The PDK used here is ASAP7 with modified .lib files: the timing, capacitance and power values were changed, while the .lef, .gds and wire RC files are unchanged. All results below are for the modified .lib, and differ from what the original PDK gives.

===== src/rtl/alu32.sv =====
// alu32: 32-bit integer ALU with registered result, zero and signed-overflow flags.
module alu32 #(
  parameter int WIDTH = 32
) (
  input  logic             clk,
  input  logic             reset,
  input  logic [WIDTH-1:0] A,
  input  logic [WIDTH-1:0] B,
  input  logic [2:0]       F,
  output logic [WIDTH-1:0] Y,
  output logic             zero,
  output logic             OF
);
  logic [WIDTH-1:0] w_b, w_sum, w_r;
  logic             w_ovf, w_slt;
  logic [WIDTH-1:0] r_y;
  logic             r_zero, r_of;
  // One adder serves add, sub and slt: F[2] inverts B and supplies the carry-in.
  always_comb begin
    w_b   = F[2] ? ~B : B;
    w_sum = A + w_b + {{(WIDTH-1){1'b0}}, F[2]};
    w_ovf = (A[WIDTH-1] == w_b[WIDTH-1]) && (w_sum[WIDTH-1] != A[WIDTH-1]);
    w_slt = w_sum[WIDTH-1] ^ w_ovf;
    w_r   = F[1:0] == 2'b00 ? A & w_b :
            F[1:0] == 2'b01 ? A | w_b :
            F[1:0] == 2'b10 ? w_sum :
            F[2]            ? {{(WIDTH-1){1'b0}}, w_slt} : A ^ B;
  end
  always_ff @(posedge clk) begin
    if (reset) begin
      r_y    <= '0;
      r_zero <= 1'b1;
      r_of   <= 1'b0;
    end else begin
      r_y    <= w_r;
      r_zero <= w_r == '0;
      r_of   <= F[1:0] == 2'b10 && w_ovf;
    end
  end
  assign Y    = r_y;
  assign zero = r_zero;
  assign OF   = r_of;
endmodule


===== config.mk =====
export PLATFORM = asap7
export DESIGN_NAME = alu32
export DESIGN_NICKNAME = d
export VERILOG_FILES = /design/src/rtl/alu32.sv
export SDC_FILE = /design/constraint.sdc
export NUM_CORES = 1
export LEC_CHECK = 0
export ABC_AREA = 1
export BC_NLDM_LIB_FILES = /design/modified/asap7sc7p5t_AO_RVT_FF_nldm_211120.lib /design/modified/asap7sc7p5t_INVBUF_RVT_FF_nldm_220122.lib /design/modified/asap7sc7p5t_OA_RVT_FF_nldm_211120.lib /design/modified/asap7sc7p5t_SIMPLE_RVT_FF_nldm_211120.lib /design/modified/asap7sc7p5t_SEQ_RVT_FF_nldm_220123.lib
export BUFFER_PORTS_ARGS = -buffer_cell BUFx4_ASAP7_75t_R
export CELL_PAD_IN_SITES_DETAIL_PLACEMENT = 1
export CELL_PAD_IN_SITES_GLOBAL_PLACEMENT = 1
export CORE_AREA = 1 1 17 15.6
export CORNER = BC
export CTS_BUF_LIST = BUFx4_ASAP7_75t_R
export CTS_CLUSTER_DIAMETER = 25
export DETAILED_ROUTE_END_ITERATION = 10
export DIE_AREA = 0 0 18 16.6
export MAX_ROUTING_LAYER = M5
export PLACE_DENSITY_LB_ADDON = 0.1
export SYNTH_ARGS = -nofsm -noshare
export SYNTH_HDL_FRONTEND = slang
export SYNTH_SLANG_ARGS = --single-unit

===== constraint.sdc =====
# times in ps, capacitances in fF
create_clock -name clk -period 160 [get_ports clk]
set_input_delay 8 -clock clk [delete_from_list [all_inputs] [get_ports clk]]
set_output_delay 8 -clock clk [all_outputs]
set_load 5 [all_outputs]

===== asap7_excerpts/config.mk =====
# Excerpt of asap7/config.mk
# A value set with ?= is a default, which the design's own settings replace.
export DONT_USE_CELLS          = *x1p*_ASAP7* *xp*_ASAP7*
export DONT_USE_CELLS          += SDF* ICG*
export PLACE_DENSITY ?= 0.60
export MIN_ROUTING_LAYER       ?= M2
export MIN_CLK_ROUTING_LAYER   ?= M4
export MAX_ROUTING_LAYER       ?= M7

===== asap7_excerpts/tech.lef =====
# Excerpt of asap7/lef/asap7_tech_1x_201209.lef
LAYER M1
  TYPE ROUTING ;
  DIRECTION VERTICAL ;
  PITCH 0.036 ;
  WIDTH 0.018 ;
END M1
LAYER M2
  TYPE ROUTING ;
  DIRECTION HORIZONTAL ;
  WIDTH 0.018 ;
  PITCH 0.045 0.036 ;
END M2
LAYER M3
  TYPE ROUTING ;
  DIRECTION VERTICAL ;
  PITCH 0.036 ;
  WIDTH 0.018 ;
END M3
LAYER M4
  TYPE ROUTING ;
  DIRECTION HORIZONTAL ;
  PITCH 0.048 ;
  WIDTH 0.024 ;
END M4
LAYER M5
  TYPE ROUTING ;
  DIRECTION VERTICAL ;
  PITCH 0.048 ;
  WIDTH 0.024 ;
END M5
LAYER M6
  TYPE ROUTING ;
  DIRECTION HORIZONTAL ;
  PITCH 0.064 ;
  WIDTH 0.032 ;
END M6
LAYER M7
  TYPE ROUTING ;
  DIRECTION VERTICAL ;
  PITCH 0.064 ;
  WIDTH 0.032 ;
  TYPE ROUTING ;
  DIRECTION VERTICAL ;
END M7
# Excerpt of asap7/lef/asap7sc7p5t_28_R_1x_220121a.lef
SITE asap7sc7p5t
  CLASS CORE ;
  SIZE 0.054 BY 0.270 ;
END asap7sc7p5t

===== asap7_excerpts/setRC.tcl =====
# Excerpt of asap7/setRC.tcl
# Resistance in kohm and capacitance in fF, per um of wire. Final timing uses extracted values instead.
set_layer_rc -layer M2 -resistance 4.62311E-02 -capacitance 1.84542E-01
set_layer_rc -layer M3 -resistance 3.63251E-02 -capacitance 1.53955E-01
set_layer_rc -layer M4 -resistance 2.03083E-02 -capacitance 1.89434E-01
set_layer_rc -layer M5 -resistance 1.93005E-02 -capacitance 1.71593E-01
set_layer_rc -layer M6 -resistance 1.18619E-02 -capacitance 1.76146E-01
set_layer_rc -layer M7 -resistance 1.25311E-02 -capacitance 1.47030E-01
set_wire_rc -signal -resistance 3.23151E-02 -capacitance 1.73323E-01
set_wire_rc -clock -resistance 5.13971E-02 -capacitance 1.44549E-01

===== asap7_excerpts/modified/cells.lib =====
/* Modified .lib (not the original ASAP7 values) */
/* An excerpt, not the whole library; the values are the modified ones that the flow read. It holds,
   for a selection of cell families, the type with the most total area after synthesis. It also
   covers part of the worst setup path after layout. Some of that path's arcs have their delay
   table, with only the index points near the path's slews and loads. Further tables are examples,
   with their first few index points only. All files have the units and conditions of the first.
   Other cells, attributes and tables are omitted. */
/* /design/modified/asap7sc7p5t_AO_RVT_FF_nldm_211120.lib (modified) */
library (asap7sc7p5t_AO_RVT_FF_nldm_211120) {
  delay_model : table_lookup;
  capacitive_load_unit (1,ff);
  leakage_power_unit : "1pW";
  time_unit : "1ps";
  voltage_unit : "1V";
  input_threshold_pct_fall : 50;
  input_threshold_pct_rise : 50;
  nom_voltage : 0.77;
  output_threshold_pct_fall : 50;
  output_threshold_pct_rise : 50;
  slew_lower_threshold_pct_fall : 10;
  slew_lower_threshold_pct_rise : 10;
  slew_upper_threshold_pct_fall : 90;
  slew_upper_threshold_pct_rise : 90;
  lu_table_template (delay_template_7x7_x1) {
    variable_1 : input_net_transition;
    variable_2 : total_output_net_capacitance;
  }
  power_lut_template (power_template_7x7_x1) {
    variable_1 : input_transition_time;
    variable_2 : total_output_net_capacitance;
  }
  cell (AOI21x1_ASAP7_75t_R) {
    area : 0.11664;
    leakage_power () {
      value : 122.805;
    }
    pin (Y) {
      direction : output;
      function : "(!A1 * !B) + (!A2 * !B)";
      timing () {
        related_pin : "A1";
        timing_sense : negative_unate;
        timing_type : combinational;
        cell_rise (delay_template_7x7_x1) {
          index_1 ("5, 10, 20");
          index_2 ("0.72, 1.44, 2.88");
          values ( \
            "4.06253, 5.20767, 7.40434", \
            "4.67499, 5.83996, 8.05939", \
            "5.52227, 6.89579, 9.3547" \
          );
        }
      }
      internal_power () {
        related_pin : "B";
        when : "(!A1 * !A2)";
        rise_power (power_template_7x7_x1) {
          index_1 ("5, 10");
          index_2 ("0.36, 0.72");
          values ( \
            "0.272832, 0.276849", \
            "0.268241, 0.270469" \
          );
        }
      }
    }
    pin (A1) {
      direction : input;
      capacitance : 1.28938;
    }
    pin (A2) {
      direction : input;
      capacitance : 1.13336;
    }
    pin (B) {
      direction : input;
      capacitance : 1.29128;
    }
  }
}
/* /design/modified/asap7sc7p5t_INVBUF_RVT_FF_nldm_220122.lib (modified) */
library (asap7sc7p5t_INVBUF_RVT_FF_nldm_211120) {
  lu_table_template (delay_template_7x7_x1) {
    variable_1 : input_net_transition;
    variable_2 : total_output_net_capacitance;
  }
  cell (BUFx2_ASAP7_75t_R) {
    area : 0.0729;
    leakage_power () {
      value : 158.301;
    }
    pin (Y) {
      direction : output;
      function : "A";
    }
    pin (A) {
      direction : input;
      capacitance : 0.663598;
    }
  }
  cell (BUFx6f_ASAP7_75t_R) {
    area : 0.1458;
    pin (Y) {
      direction : output;
      function : "A";
      timing () {
        related_pin : "A";
        timing_sense : positive_unate;
        timing_type : combinational;
        cell_rise (delay_template_7x7_x1) {
          index_1 ("5, 10");
          index_2 ("11.52, 23.04");
          values ( \
            "7.9079, 10.6055", \
            "8.67865, 11.3751" \
          );
        }
      }
    }
    pin (A) {
      direction : input;
      capacitance : 1.53313;
    }
  }
  cell (INVx1_ASAP7_75t_R) {
    area : 0.04374;
    leakage_power () {
      value : 67.8417;
    }
    pin (Y) {
      direction : output;
      function : "!A";
      timing () {
        related_pin : "A";
        timing_sense : negative_unate;
        timing_type : combinational;
        cell_fall (delay_template_7x7_x1) {
          index_1 ("5, 10, 20, 40");
          index_2 ("0.72, 1.44, 2.88");
          values ( \
            "2.62839, 3.57212, 5.44844", \
            "3.30984, 4.44456, 6.36703", \
            "4.16718, 5.68971, 8.04098", \
            "5.23657, 7.28935, 10.4688" \
          );
        }
      }
    }
    pin (A) {
      direction : input;
      capacitance : 0.738413;
    }
  }
}
/* /design/modified/asap7sc7p5t_OA_RVT_FF_nldm_211120.lib (modified) */
library (asap7sc7p5t_OA_RVT_FF_nldm_211120) {
  lu_table_template (delay_template_7x7_x1) {
    variable_1 : input_net_transition;
    variable_2 : total_output_net_capacitance;
  }
  cell (OA21x2_ASAP7_75t_R) {
    area : 0.10206;
    leakage_power () {
      value : 271.12;
    }
    pin (Y) {
      direction : output;
      function : "(A1 * B) + (A2 * B)";
      timing () {
        related_pin : "A1";
        timing_sense : positive_unate;
        timing_type : combinational;
        cell_rise (delay_template_7x7_x1) {
          index_1 ("5, 10, 20");
          index_2 ("1.44, 2.88");
          values ( \
            "15.1489, 17.6", \
            "16.5644, 19.0161", \
            "19.2783, 21.7047" \
          );
        }
      }
    }
    pin (A1) {
      direction : input;
      capacitance : 0.624541;
    }
    pin (A2) {
      direction : input;
      capacitance : 0.654975;
    }
    pin (B) {
      direction : input;
      capacitance : 0.642684;
    }
  }
}
/* /design/modified/asap7sc7p5t_SIMPLE_RVT_FF_nldm_211120.lib (modified) */
library (asap7sc7p5t_SIMPLE_RVT_FF_nldm_250407) {
  lu_table_template (delay_template_7x7) {
    variable_1 : input_net_transition;
    variable_2 : total_output_net_capacitance;
  }
  power_lut_template (power_template_7x7) {
    variable_1 : input_transition_time;
    variable_2 : total_output_net_capacitance;
  }
  cell (AND2x2_ASAP7_75t_R) {
    area : 0.08748;
    cell_leakage_power : 137.084;
    leakage_power () {
      value : 137.084;
    }
    pin (Y) {
      direction : output;
      function : "(A * B)";
      timing () {
        related_pin : "A";
        timing_sense : positive_unate;
        timing_type : combinational;
        cell_rise (delay_template_7x7) {
          index_1 ("10, 20");
          index_2 ("1.44, 2.88, 5.76");
          values ( \
            "8.44468, 9.79889, 12.1341", \
            "9.38768, 10.7491, 13.0912" \
          );
        }
      }
      internal_power () {
        related_pin : "B";
        rise_power (power_template_7x7) {
          index_1 ("5, 10, 20");
          index_2 ("1.44, 2.88, 5.76");
          values ( \
            "0.635221, 0.656434, 0.676851", \
            "0.625616, 0.644158, 0.666641", \
            "0.613528, 0.624997, 0.649079" \
          );
        }
      }
    }
    pin (A) {
      direction : input;
      capacitance : 0.63339;
    }
    pin (B) {
      direction : input;
      capacitance : 0.646252;
    }
  }
  cell (MAJx2_ASAP7_75t_R) {
    area : 0.13122;
    cell_leakage_power : 292.566;
    leakage_power () {
      value : 292.566;
    }
    pin (Y) {
      direction : output;
      function : "(A * B) + (A * C) + (B * C)";
      timing () {
        related_pin : "A";
        timing_sense : positive_unate;
        timing_type : combinational;
        cell_rise (delay_template_7x7) {
          index_1 ("5, 10");
          index_2 ("1.44, 2.88, 5.76");
          values ( \
            "9.04273, 10.4418, 12.8351", \
            "9.82865, 11.2255, 13.613" \
          );
        }
      }
    }
    pin (A) {
      direction : input;
      capacitance : 0.699694;
    }
    pin (B) {
      direction : input;
      capacitance : 1.32574;
    }
    pin (C) {
      direction : input;
      capacitance : 1.14168;
    }
  }
  cell (NAND2x1_ASAP7_75t_R) {
    area : 0.08748;
    cell_leakage_power : 185.478;
    leakage_power () {
      value : 185.478;
    }
    pin (Y) {
      direction : output;
      function : "(!A) + (!B)";
      timing () {
        related_pin : "A";
        timing_sense : negative_unate;
        timing_type : combinational;
        cell_rise (delay_template_7x7) {
          index_1 ("5, 10");
          index_2 ("0.72, 1.44");
          values ( \
            "6.97945, 8.78148", \
            "8.45458, 10.2674" \
          );
        }
      }
    }
    pin (A) {
      direction : input;
      capacitance : 1.24083;
    }
    pin (B) {
      direction : input;
      capacitance : 1.24263;
    }
  }
  cell (NOR2x1_ASAP7_75t_R) {
    area : 0.08748;
    cell_leakage_power : 103.673;
    leakage_power () {
      value : 103.673;
    }
    pin (Y) {
      direction : output;
      function : "(!A * !B)";
    }
    pin (A) {
      direction : input;
      capacitance : 0.91513;
    }
    pin (B) {
      direction : input;
      capacitance : 0.92752;
    }
  }
  cell (NOR2x2_ASAP7_75t_R) {
    area : 0.1458;
    pin (Y) {
      direction : output;
      function : "(!A * !B)";
      timing () {
        related_pin : "B";
        timing_sense : negative_unate;
        timing_type : combinational;
        cell_fall (delay_template_7x7) {
          index_1 ("5, 10");
          index_2 ("1.44, 2.88, 5.76, 11.52");
          values ( \
            "3.99033, 5.24145, 7.61097, 12.2252", \
            "4.9008, 6.24698, 8.64402, 13.2906" \
          );
        }
      }
    }
    pin (A) {
      direction : input;
      capacitance : 1.77098;
    }
    pin (B) {
      direction : input;
      capacitance : 1.87033;
    }
  }
  cell (XNOR2x2_ASAP7_75t_R) {
    area : 0.16038;
    cell_leakage_power : 220.742;
    leakage_power () {
      value : 220.742;
    }
    pin (Y) {
      direction : output;
      function : "(A * B) + (!A * !B)";
    }
    pin (A) {
      direction : input;
      capacitance : 1.27704;
    }
    pin (B) {
      direction : input;
      capacitance : 1.19692;
    }
  }
  cell (XOR2x2_ASAP7_75t_R) {
    area : 0.16038;
    pin (Y) {
      direction : output;
      function : "(A * !B) + (!A * B)";
      timing () {
        related_pin : "B";
        timing_sense : non_unate;
        timing_type : combinational;
        cell_rise (delay_template_7x7) {
          index_1 ("10, 20, 40");
          index_2 ("1.44, 2.88");
          values ( \
            "15.997, 17.6512", \
            "17.8619, 19.5147", \
            "20.6521, 22.2975" \
          );
        }
      }
    }
    pin (A) {
      direction : input;
      capacitance : 1.17507;
    }
    pin (B) {
      direction : input;
      capacitance : 1.27645;
    }
  }
}
/* /design/modified/asap7sc7p5t_SEQ_RVT_FF_nldm_220123.lib (modified) */
library (asap7sc7p5t_SEQ_RVT_FF_nldm_220123) {
  lu_table_template (delay_template_7x7) {
    variable_1 : input_net_transition;
    variable_2 : total_output_net_capacitance;
  }
  power_lut_template (passive_power_template_7x1) {
    variable_1 : input_transition_time;
  }
  cell (DFFHQNx1_ASAP7_75t_R) {
    area : 0.2916;
    leakage_power () {
      value : 298.382;
    }
    pin (QN) {
      direction : output;
      function : "IQN";
      timing () {
        related_pin : "CLK";
        timing_sense : non_unate;
        timing_type : rising_edge;
        cell_rise (delay_template_7x7) {
          index_1 ("5, 10");
          index_2 ("0.72, 1.44, 2.88");
          values ( \
            "24.6411, 27.0729, 31.049", \
            "25.7893, 28.1921, 32.1727" \
          );
        }
      }
    }
    pin (CLK) {
      direction : input;
      capacitance : 0.610752;
      internal_power () {
        when : "(!D * !QN)";
        fall_power (passive_power_template_7x1) {
          index_1 ("5, 10");
          values ( \
            "0.562052, 0.557515" \
          );
        }
      }
    }
    pin (D) {
      direction : input;
      capacitance : 0.726979;
    }
    ff (IQN,IQNN) {
      clocked_on : "CLK";
      next_state : "!D";
    }
  }
}

# results with the modified .lib
# ---- Word-level counts from Yosys, hierarchy flattened
# Cells that the tools add are included.
dict set report totals {
  register_bits 34
  latch_bits 0
  mem_bits_rw 0
  romBits 0
  output_inout_bits 34
  word_cells 23
  n_memories 0
}
dict set report op_classes {
  n_addsub 2
  multipliers 0
  n_div 0
  order_cmp 0
  n_eq_ne 4
  shift 0
  n_mux 5
  bitwise_logic 5
  reduce_logical 4
}
# operator n
set op_table {}
lappend op_table {{32-bit 2-to-1 mux} 5}
lappend op_table {{32-bit by 1-bit adder with 32-bit output} 1}
lappend op_table {{32-bit adder} 1}
lappend op_table {{32-bit AND} 1}
lappend op_table {{32-bit logical NOT} 1}
lappend op_table {{32-bit NOT} 1}
lappend op_table {{32-bit bitwise OR} 1}
lappend op_table {{32-bit bitwise XOR} 1}
lappend op_table {{2-bit by 1-bit == test with 1-bit output, second input constant} 1}
lappend op_table {{2-bit == test, second input constant} 1}
lappend op_table {{1-bit logical AND} 2}
lappend op_table {{2-bit logical NOT} 1}
lappend op_table {{1-bit == test} 1}
lappend op_table {{1-bit inequality test} 1}
lappend op_table {{1-bit bitwise XOR} 1}

# ---- Depth between registers and ports, before layout
dict set report logic_depth {
  ltp_word 12
  mapped_depth 25
  ltp_nobuf 23
}

# ---- Least setup slack after synthesis
# Ideal clock, no wire load.
dict set report synth_timing {
  path_kind {in2reg}
  start {input F[2]}
  end {register r_zero (netlist: zero)}
  t_arrival_ps 156.6
  setup_slack_ps -7.4
  stages 25
  path_cell_list {BUFx6f BUFx12f INVx1 NOR2x1 NOR2x1 INVx1 FAx1 INVx1 AND3x1 INVx1 AOI21x1 AOI21x1 INVx2 AND2x4 NOR2x2 NOR2x1 INVx1 AOI21x1 INVx1 AOI21x1 INVx2 NOR2x2 AND2x4 AND2x4 AO31x2}
}
dict set report synth_between {
  elab_chain_len 11
}
# item line
set synth_rtl {}
lappend synth_rtl {{start: declaration} 9} ;# input logic [2:0] F,
lappend synth_rtl {{32-bit 2-to-1 mux} 20} ;# w_b = F[2] ? ~B : B;
lappend synth_rtl {{32-bit adder} 21} ;# w_sum = A + w_b + {{(WIDTH-1){1'b0}}, F[2]};
lappend synth_rtl {{32-bit by 1-bit adder with 32-bit output} 21}
lappend synth_rtl {{1-bit inequality test} 22} ;# w_ovf = (A[WIDTH-1] == w_b[WIDTH-1]) && (w_sum[WIDTH-1] != A[WIDTH-1]);
lappend synth_rtl {{1-bit logical AND} 22}
lappend synth_rtl {{1-bit bitwise XOR} 23} ;# w_slt = w_sum[WIDTH-1] ^ w_ovf;
lappend synth_rtl {{32-bit 2-to-1 mux} 27} ;# F[2] ? {{(WIDTH-1){1'b0}}, w_slt} : A ^ B;
lappend synth_rtl {{32-bit 2-to-1 mux} 26} ;# F[1:0] == 2'b10 ? w_sum :
lappend synth_rtl {{32-bit 2-to-1 mux} 25} ;# F[1:0] == 2'b01 ? A | w_b :
lappend synth_rtl {{32-bit 2-to-1 mux *} 24} ;# w_r = F[1:0] == 2'b00 ? A & w_b :
lappend synth_rtl {{32-bit logical NOT *} 36} ;# r_zero <= w_r == '0;
lappend synth_rtl {{end signal: assignment} 32} ;# r_zero <= 1'b1;
lappend synth_rtl {{end signal: assignment} 36}
lappend synth_rtl {{end: declaration} 17} ;# logic r_zero, r_of;
# Mark *: on every way between the ends. The rest lies on a longest branch, timed or not.
# A chain may end at the register's enable or synchronous reset.

# ---- Final worst setup path
# Same ends and word-level chain as after synthesis.

# ---- Cells and area after synthesis, for the excerpt's cell types
# cell_type n area_um2
set synth_cells_by_type {}
lappend synth_cells_by_type {AOI21x1 134 15.630}
lappend synth_cells_by_type {DFFHQNx1 34 9.914}
lappend synth_cells_by_type {AND2x2 113 9.885}
lappend synth_cells_by_type {NOR2x1 113 9.885}
lappend synth_cells_by_type {INVx1 213 9.317}
lappend synth_cells_by_type {XNOR2x2 31 4.972}
lappend synth_cells_by_type {XOR2x2 29 4.651}
lappend synth_cells_by_type {NOR2x2 27 3.937}
lappend synth_cells_by_type {OA21x2 29 2.960}
lappend synth_cells_by_type {BUFx2 15 1.094}
lappend synth_cells_by_type {MAJx2 7 0.919}
lappend synth_cells_by_type {NAND2x1 4 0.350}
lappend synth_cells_by_type {BUFx6f 2 0.292}
lappend synth_cells_by_type {{other types (23)} 135 18.837}
lappend synth_cells_by_type {{all cells} 886 92.641}

# ---- Slew, load and delay along the final worst setup path
# With extracted wires. A load is pins plus wire; the timer also models wire resistance, so a delay can differ from the table's value at that load.
dict set report layout_launch {
  path_kind {in2reg}
  port_arrival_ps 8.0
}
# cell_type arc edge_in_out wire_delay_in_ps in_slew_ps fanout load_fF cell_delay_ps out_arrival_ps
set layout_arcs {}
lappend layout_arcs {BUFx6f {A -> Y} {rise -> rise} 0.1 0.4 7 12.30 6.5 14.6}
lappend layout_arcs {BUFx4f {A -> Y} {rise -> rise} 2.2 10.7 8 14.95 7.9 24.7}
lappend layout_arcs {XOR2x2 {B -> Y} {rise -> rise} 7.0 24.9 2 2.61 19.8 51.5}
lappend layout_arcs {NOR2x2 {B -> Y} {rise -> fall} 0.2 8.0 2 1.81 4.8 56.5}
lappend layout_arcs {NOR2x1 {A -> Y} {fall -> rise} 0.1 6.0 3 2.39 7.7 64.3}
lappend layout_arcs {AND2x2 {A -> Y} {rise -> rise} 0.3 11.9 3 2.74 9.8 74.4}
lappend layout_arcs {AND2x2 {B -> Y} {rise -> rise} 0.2 6.7 2 2.24 8.8 83.3}
lappend layout_arcs {AND2x4 {A -> Y} {rise -> rise} 0.2 6.0 2 2.37 7.4 91.0}
lappend layout_arcs {AND2x2 {B -> Y} {rise -> rise} 0.3 4.3 1 0.91 7.2 98.6}
lappend layout_arcs {INVx1 {A -> Y} {rise -> fall} 0.1 3.7 1 2.03 4.0 102.7}
lappend layout_arcs {NOR2x2 {A -> Y} {fall -> rise} 0.2 6.7 1 1.93 5.3 108.2}
lappend layout_arcs {NOR2x2 {B -> Y} {rise -> fall} 0.1 6.3 2 4.12 6.1 114.5}
lappend layout_arcs {BUFx6f {A -> Y} {fall -> fall} 0.8 10.7 3 2.82 6.7 122.0}
lappend layout_arcs {AOI211x1 {A1 -> Y} {fall -> rise} 0.1 3.0 1 0.80 5.5 127.6}
lappend layout_arcs {INVx1 {A -> Y} {rise -> fall} 0.1 10.2 1 1.34 4.3 132.0}
lappend layout_arcs {AOI21x1 {A1 -> Y} {fall -> rise} 0.1 5.2 2 1.75 5.7 137.7}
lappend layout_arcs {AND4x1 {A -> Y} {rise -> rise} 0.2 9.3 1 1.07 11.5 149.4}
lappend layout_arcs {AND2x2 {B -> Y} {rise -> rise} 0.1 6.7 1 2.02 8.5 158.1}
lappend layout_arcs {AO31x2 {A2 -> Y} {rise -> rise} 0.4 5.8 1 0.78 8.5 167.0}
dict set report layout_path_end {
  t_arrival_ps 167.0
  t_required_ps 173.2
  setup_slack_ps 6.1
}

# results with the modified .lib
==> out/qor.csv <==
metric;value;unit
die height;16.6;microns
status;complete, no violations;
final worst slack;6.15;ps
Setup violations, final;0;
Final Power;2.05;mW
Peak Freq;6500;MHz
ANT cells;0;
num ports;103;
vias in the first global route;7289;
RSZ-0062 raised after global routing;no;
kind of critical path;in -> reg;
sequential element share of the synthesized area;0.107;
most frequent CP cell;AND2x2;
Ys Warns;1;
max_cap viols;0;
Crit path depth;19;
pre-CTS setup slack;-23.9;ps
WL per Instance;1.91;microns
first-pass GRT wire length;3720;microns
M3 Resource Use GR;0.183;
top post-synthesis cells by area;AOI21x1 17%, DFFHQNx1 11%, AND2x2 11%;
CTS buffer count;5;
mapped cell area;92.6;sq um
flops & latches, synth;34;
cell family with most CP delay;simple AND/OR/NAND/NOR gates;
relative slew slack;0.818;
layout net count;1198;
Worst-path clk slew;8;ps
Port Buffers;102;
Routed Wire Length;2360;microns
Min-Delay Path Class;in -> reg;
gp weighted congestion;0.620;
share of post-route cells with drive strength above 1;0.470;
Power Dens Cells;17300;nW/um^2
Worst Path Max Fanout;8;
CP startpoint kind;input pin;
CP peak stage delay;20;ps
Synth top area share;0.169;
DRT iter0 DRCs;39;
die area;299;sq um
TritonCTS Sinks;34;
Buf+Inv Stages, Crit Path;5;
post-DR vias/cell;6.12;
core region area;228;sq um
leakage power;140;nW
Synth area leader;AOI21x1;
drt drc;0;
row cnt;53;
fin cells;1235;
Worst EP required;173;ps
M2 Use GR;0.259;
Fin. Hold Viols;0;
Yosys cell types;36;
H-tree levels;2;
M4 usage;0.0127;
Worst Tran Pin Value;58.4;ps
crit-path cells;BUFx6f, BUFx4f, XOR2x2, NOR2x2, NOR2x1, AND2x2, AND2x2, AND2x4, AND2x2, INVx1, NOR2x2, NOR2x2, BUFx6f, AOI211x1, INVx1, AOI21x1, AND4x1, AND2x2, AO31x2;
CP arrival;167;ps
number of cells produced by synthesis;886;
Area Overhead vs Synth;28.4;%
Avg Synthesized Cell Area;0.105;sq um
most frequent cells in the layout;212 x INVx1, 143 x BUFx3, 134 x AOI21x1;
most common cell after layout, fill and taps aside;INVx1;
HPWL Detailed;2110;microns
largest net degree at the start of global routing;30;
GRT busiest layer;M2;
die width;18;microns
global route overflow;0;
Max rail drop VDD;8290;uV
fin crit share;0.962;
Core Util, Final;0.522;
crit end category;flop;
Fin Hold WS;4.53;ps
GRT Overall Usage;0.126;
drt first pass iters;3;
Max Slew Vio Count;0;
Vias;7564;
minimum clock period;154;ps
Crit-path slowest cell;XOR2x2;
initial core utilization;0.406;
CTS tree;done;
Root Driver;BUFx4;
post-route ant nets;0;
number of fill cells;1819;
Max Root-Sink Buffers;2;
post-synthesis net count;956;
Inst Count DP;1221;
WHS Path Cells;3;
==> sequential cells by signal, indices dropped and copies added, names as in the netlist <==
register / flops
OF: 1
Y: 32
zero: 1
==> kinds of logic (layout without fill, tap and decap cells) <==
family,after synthesis,count (layout),synth area share
AOI/OAI and AO/OA,215,215,0.276
xor gates and xnor gates,95,95,0.170
adders and majority gates,8,8,0.0121
buffers and inverters,242,485,0.130
DFF,34,34,0.107
and+or+nand+nor,292,292,0.304
==> cells in the mapped netlist <==
cell	number
AND2x2	113
AND2x4	12
AND3x1	16
AND4x1	2
AO21x1	15
AO22x1	10
AO31x2	1
AOI211x1	6
AOI21x1	134
AOI221x1	4
AOI22x1	9
BUFx12f	3
BUFx2	15
BUFx3	1
BUFx6f	2
DFFHQNx1	34
FAx1	1
INVx1	213
INVx2	7
INVx3	1
MAJx2	7
NAND2x1	4
NAND2x2	1
NOR2x1	113
NOR2x2	27
NOR3x1	4
OA211x2	2
OA21x2	29
OA22x2	1
OA31x2	1
OAI21x1	2
OAI22x1	1
XNOR2x1	18
XNOR2x2	31
XOR2x1	17
XOR2x2	29
==> layout make-up <==
cell class | count | area (sq um) | area share
Timing Repair Buffer | 256 | 24.4 | 0.205
Inverter | 221 | 9.83 | 0.0826
Tap cell | 106 | 3.09 | 0.0260
Sequential cell | 34 | 9.91 | 0.0834
Multi-Input combinational cell | 610 | 70.9 | 0.596
Clock inverter | 2 | 0.131 | 0.00110
Clock buffer | 6 | 0.612 | 0.00515
==> worst paths after layout <==
path | slack, ps | from | to
worst max-delay path | 6 | F[2] | zero
worst min-delay path | 5 | reset | Y[7]
==> through the flow <==
| step | area, sq um | TNS (ps) |
|---|---|---|
| 2_1_floorplan | 92.8 | -4.12 |
| 3_3_place_gp | 117 | -58.4 |
| 3_5_place_dp | 117 | -64.1 |
| 4_1_cts | 118 | 0 |
| 5_1_grt | 119 | 0 |
| 6_report | 119 | 0 |
==> report_power, final <==
group	total [mW]	leakage, nW	switching, mW	internal (mW)
clock	0.192	1.00	0.119	0.0733
sequential	0.289	10.8	0.00866	0.280
combinational	1.57	129	0.843	0.728
total	2.05	140	0.970	1.08
==> what timing repair did <==
item,4_1_cts,5_1_grt
setup buffers,0,5
hold buffers,1,0
resized for setup,0,8
endpoints found under the setup margin,0,1
hold endpoints to repair,13,0
==> per-layer routing <==
layer  routed length (microns)  vias up  part of all wire
M4                         145       63             0.061
M6                           0        0                 0
M5                          50        0             0.021
M1                           -     3129                 -
M7                           0        -                 0
M2                        1110     4090              0.47
M3                        1050      282              0.44
(Power assumes the default switching activity.)
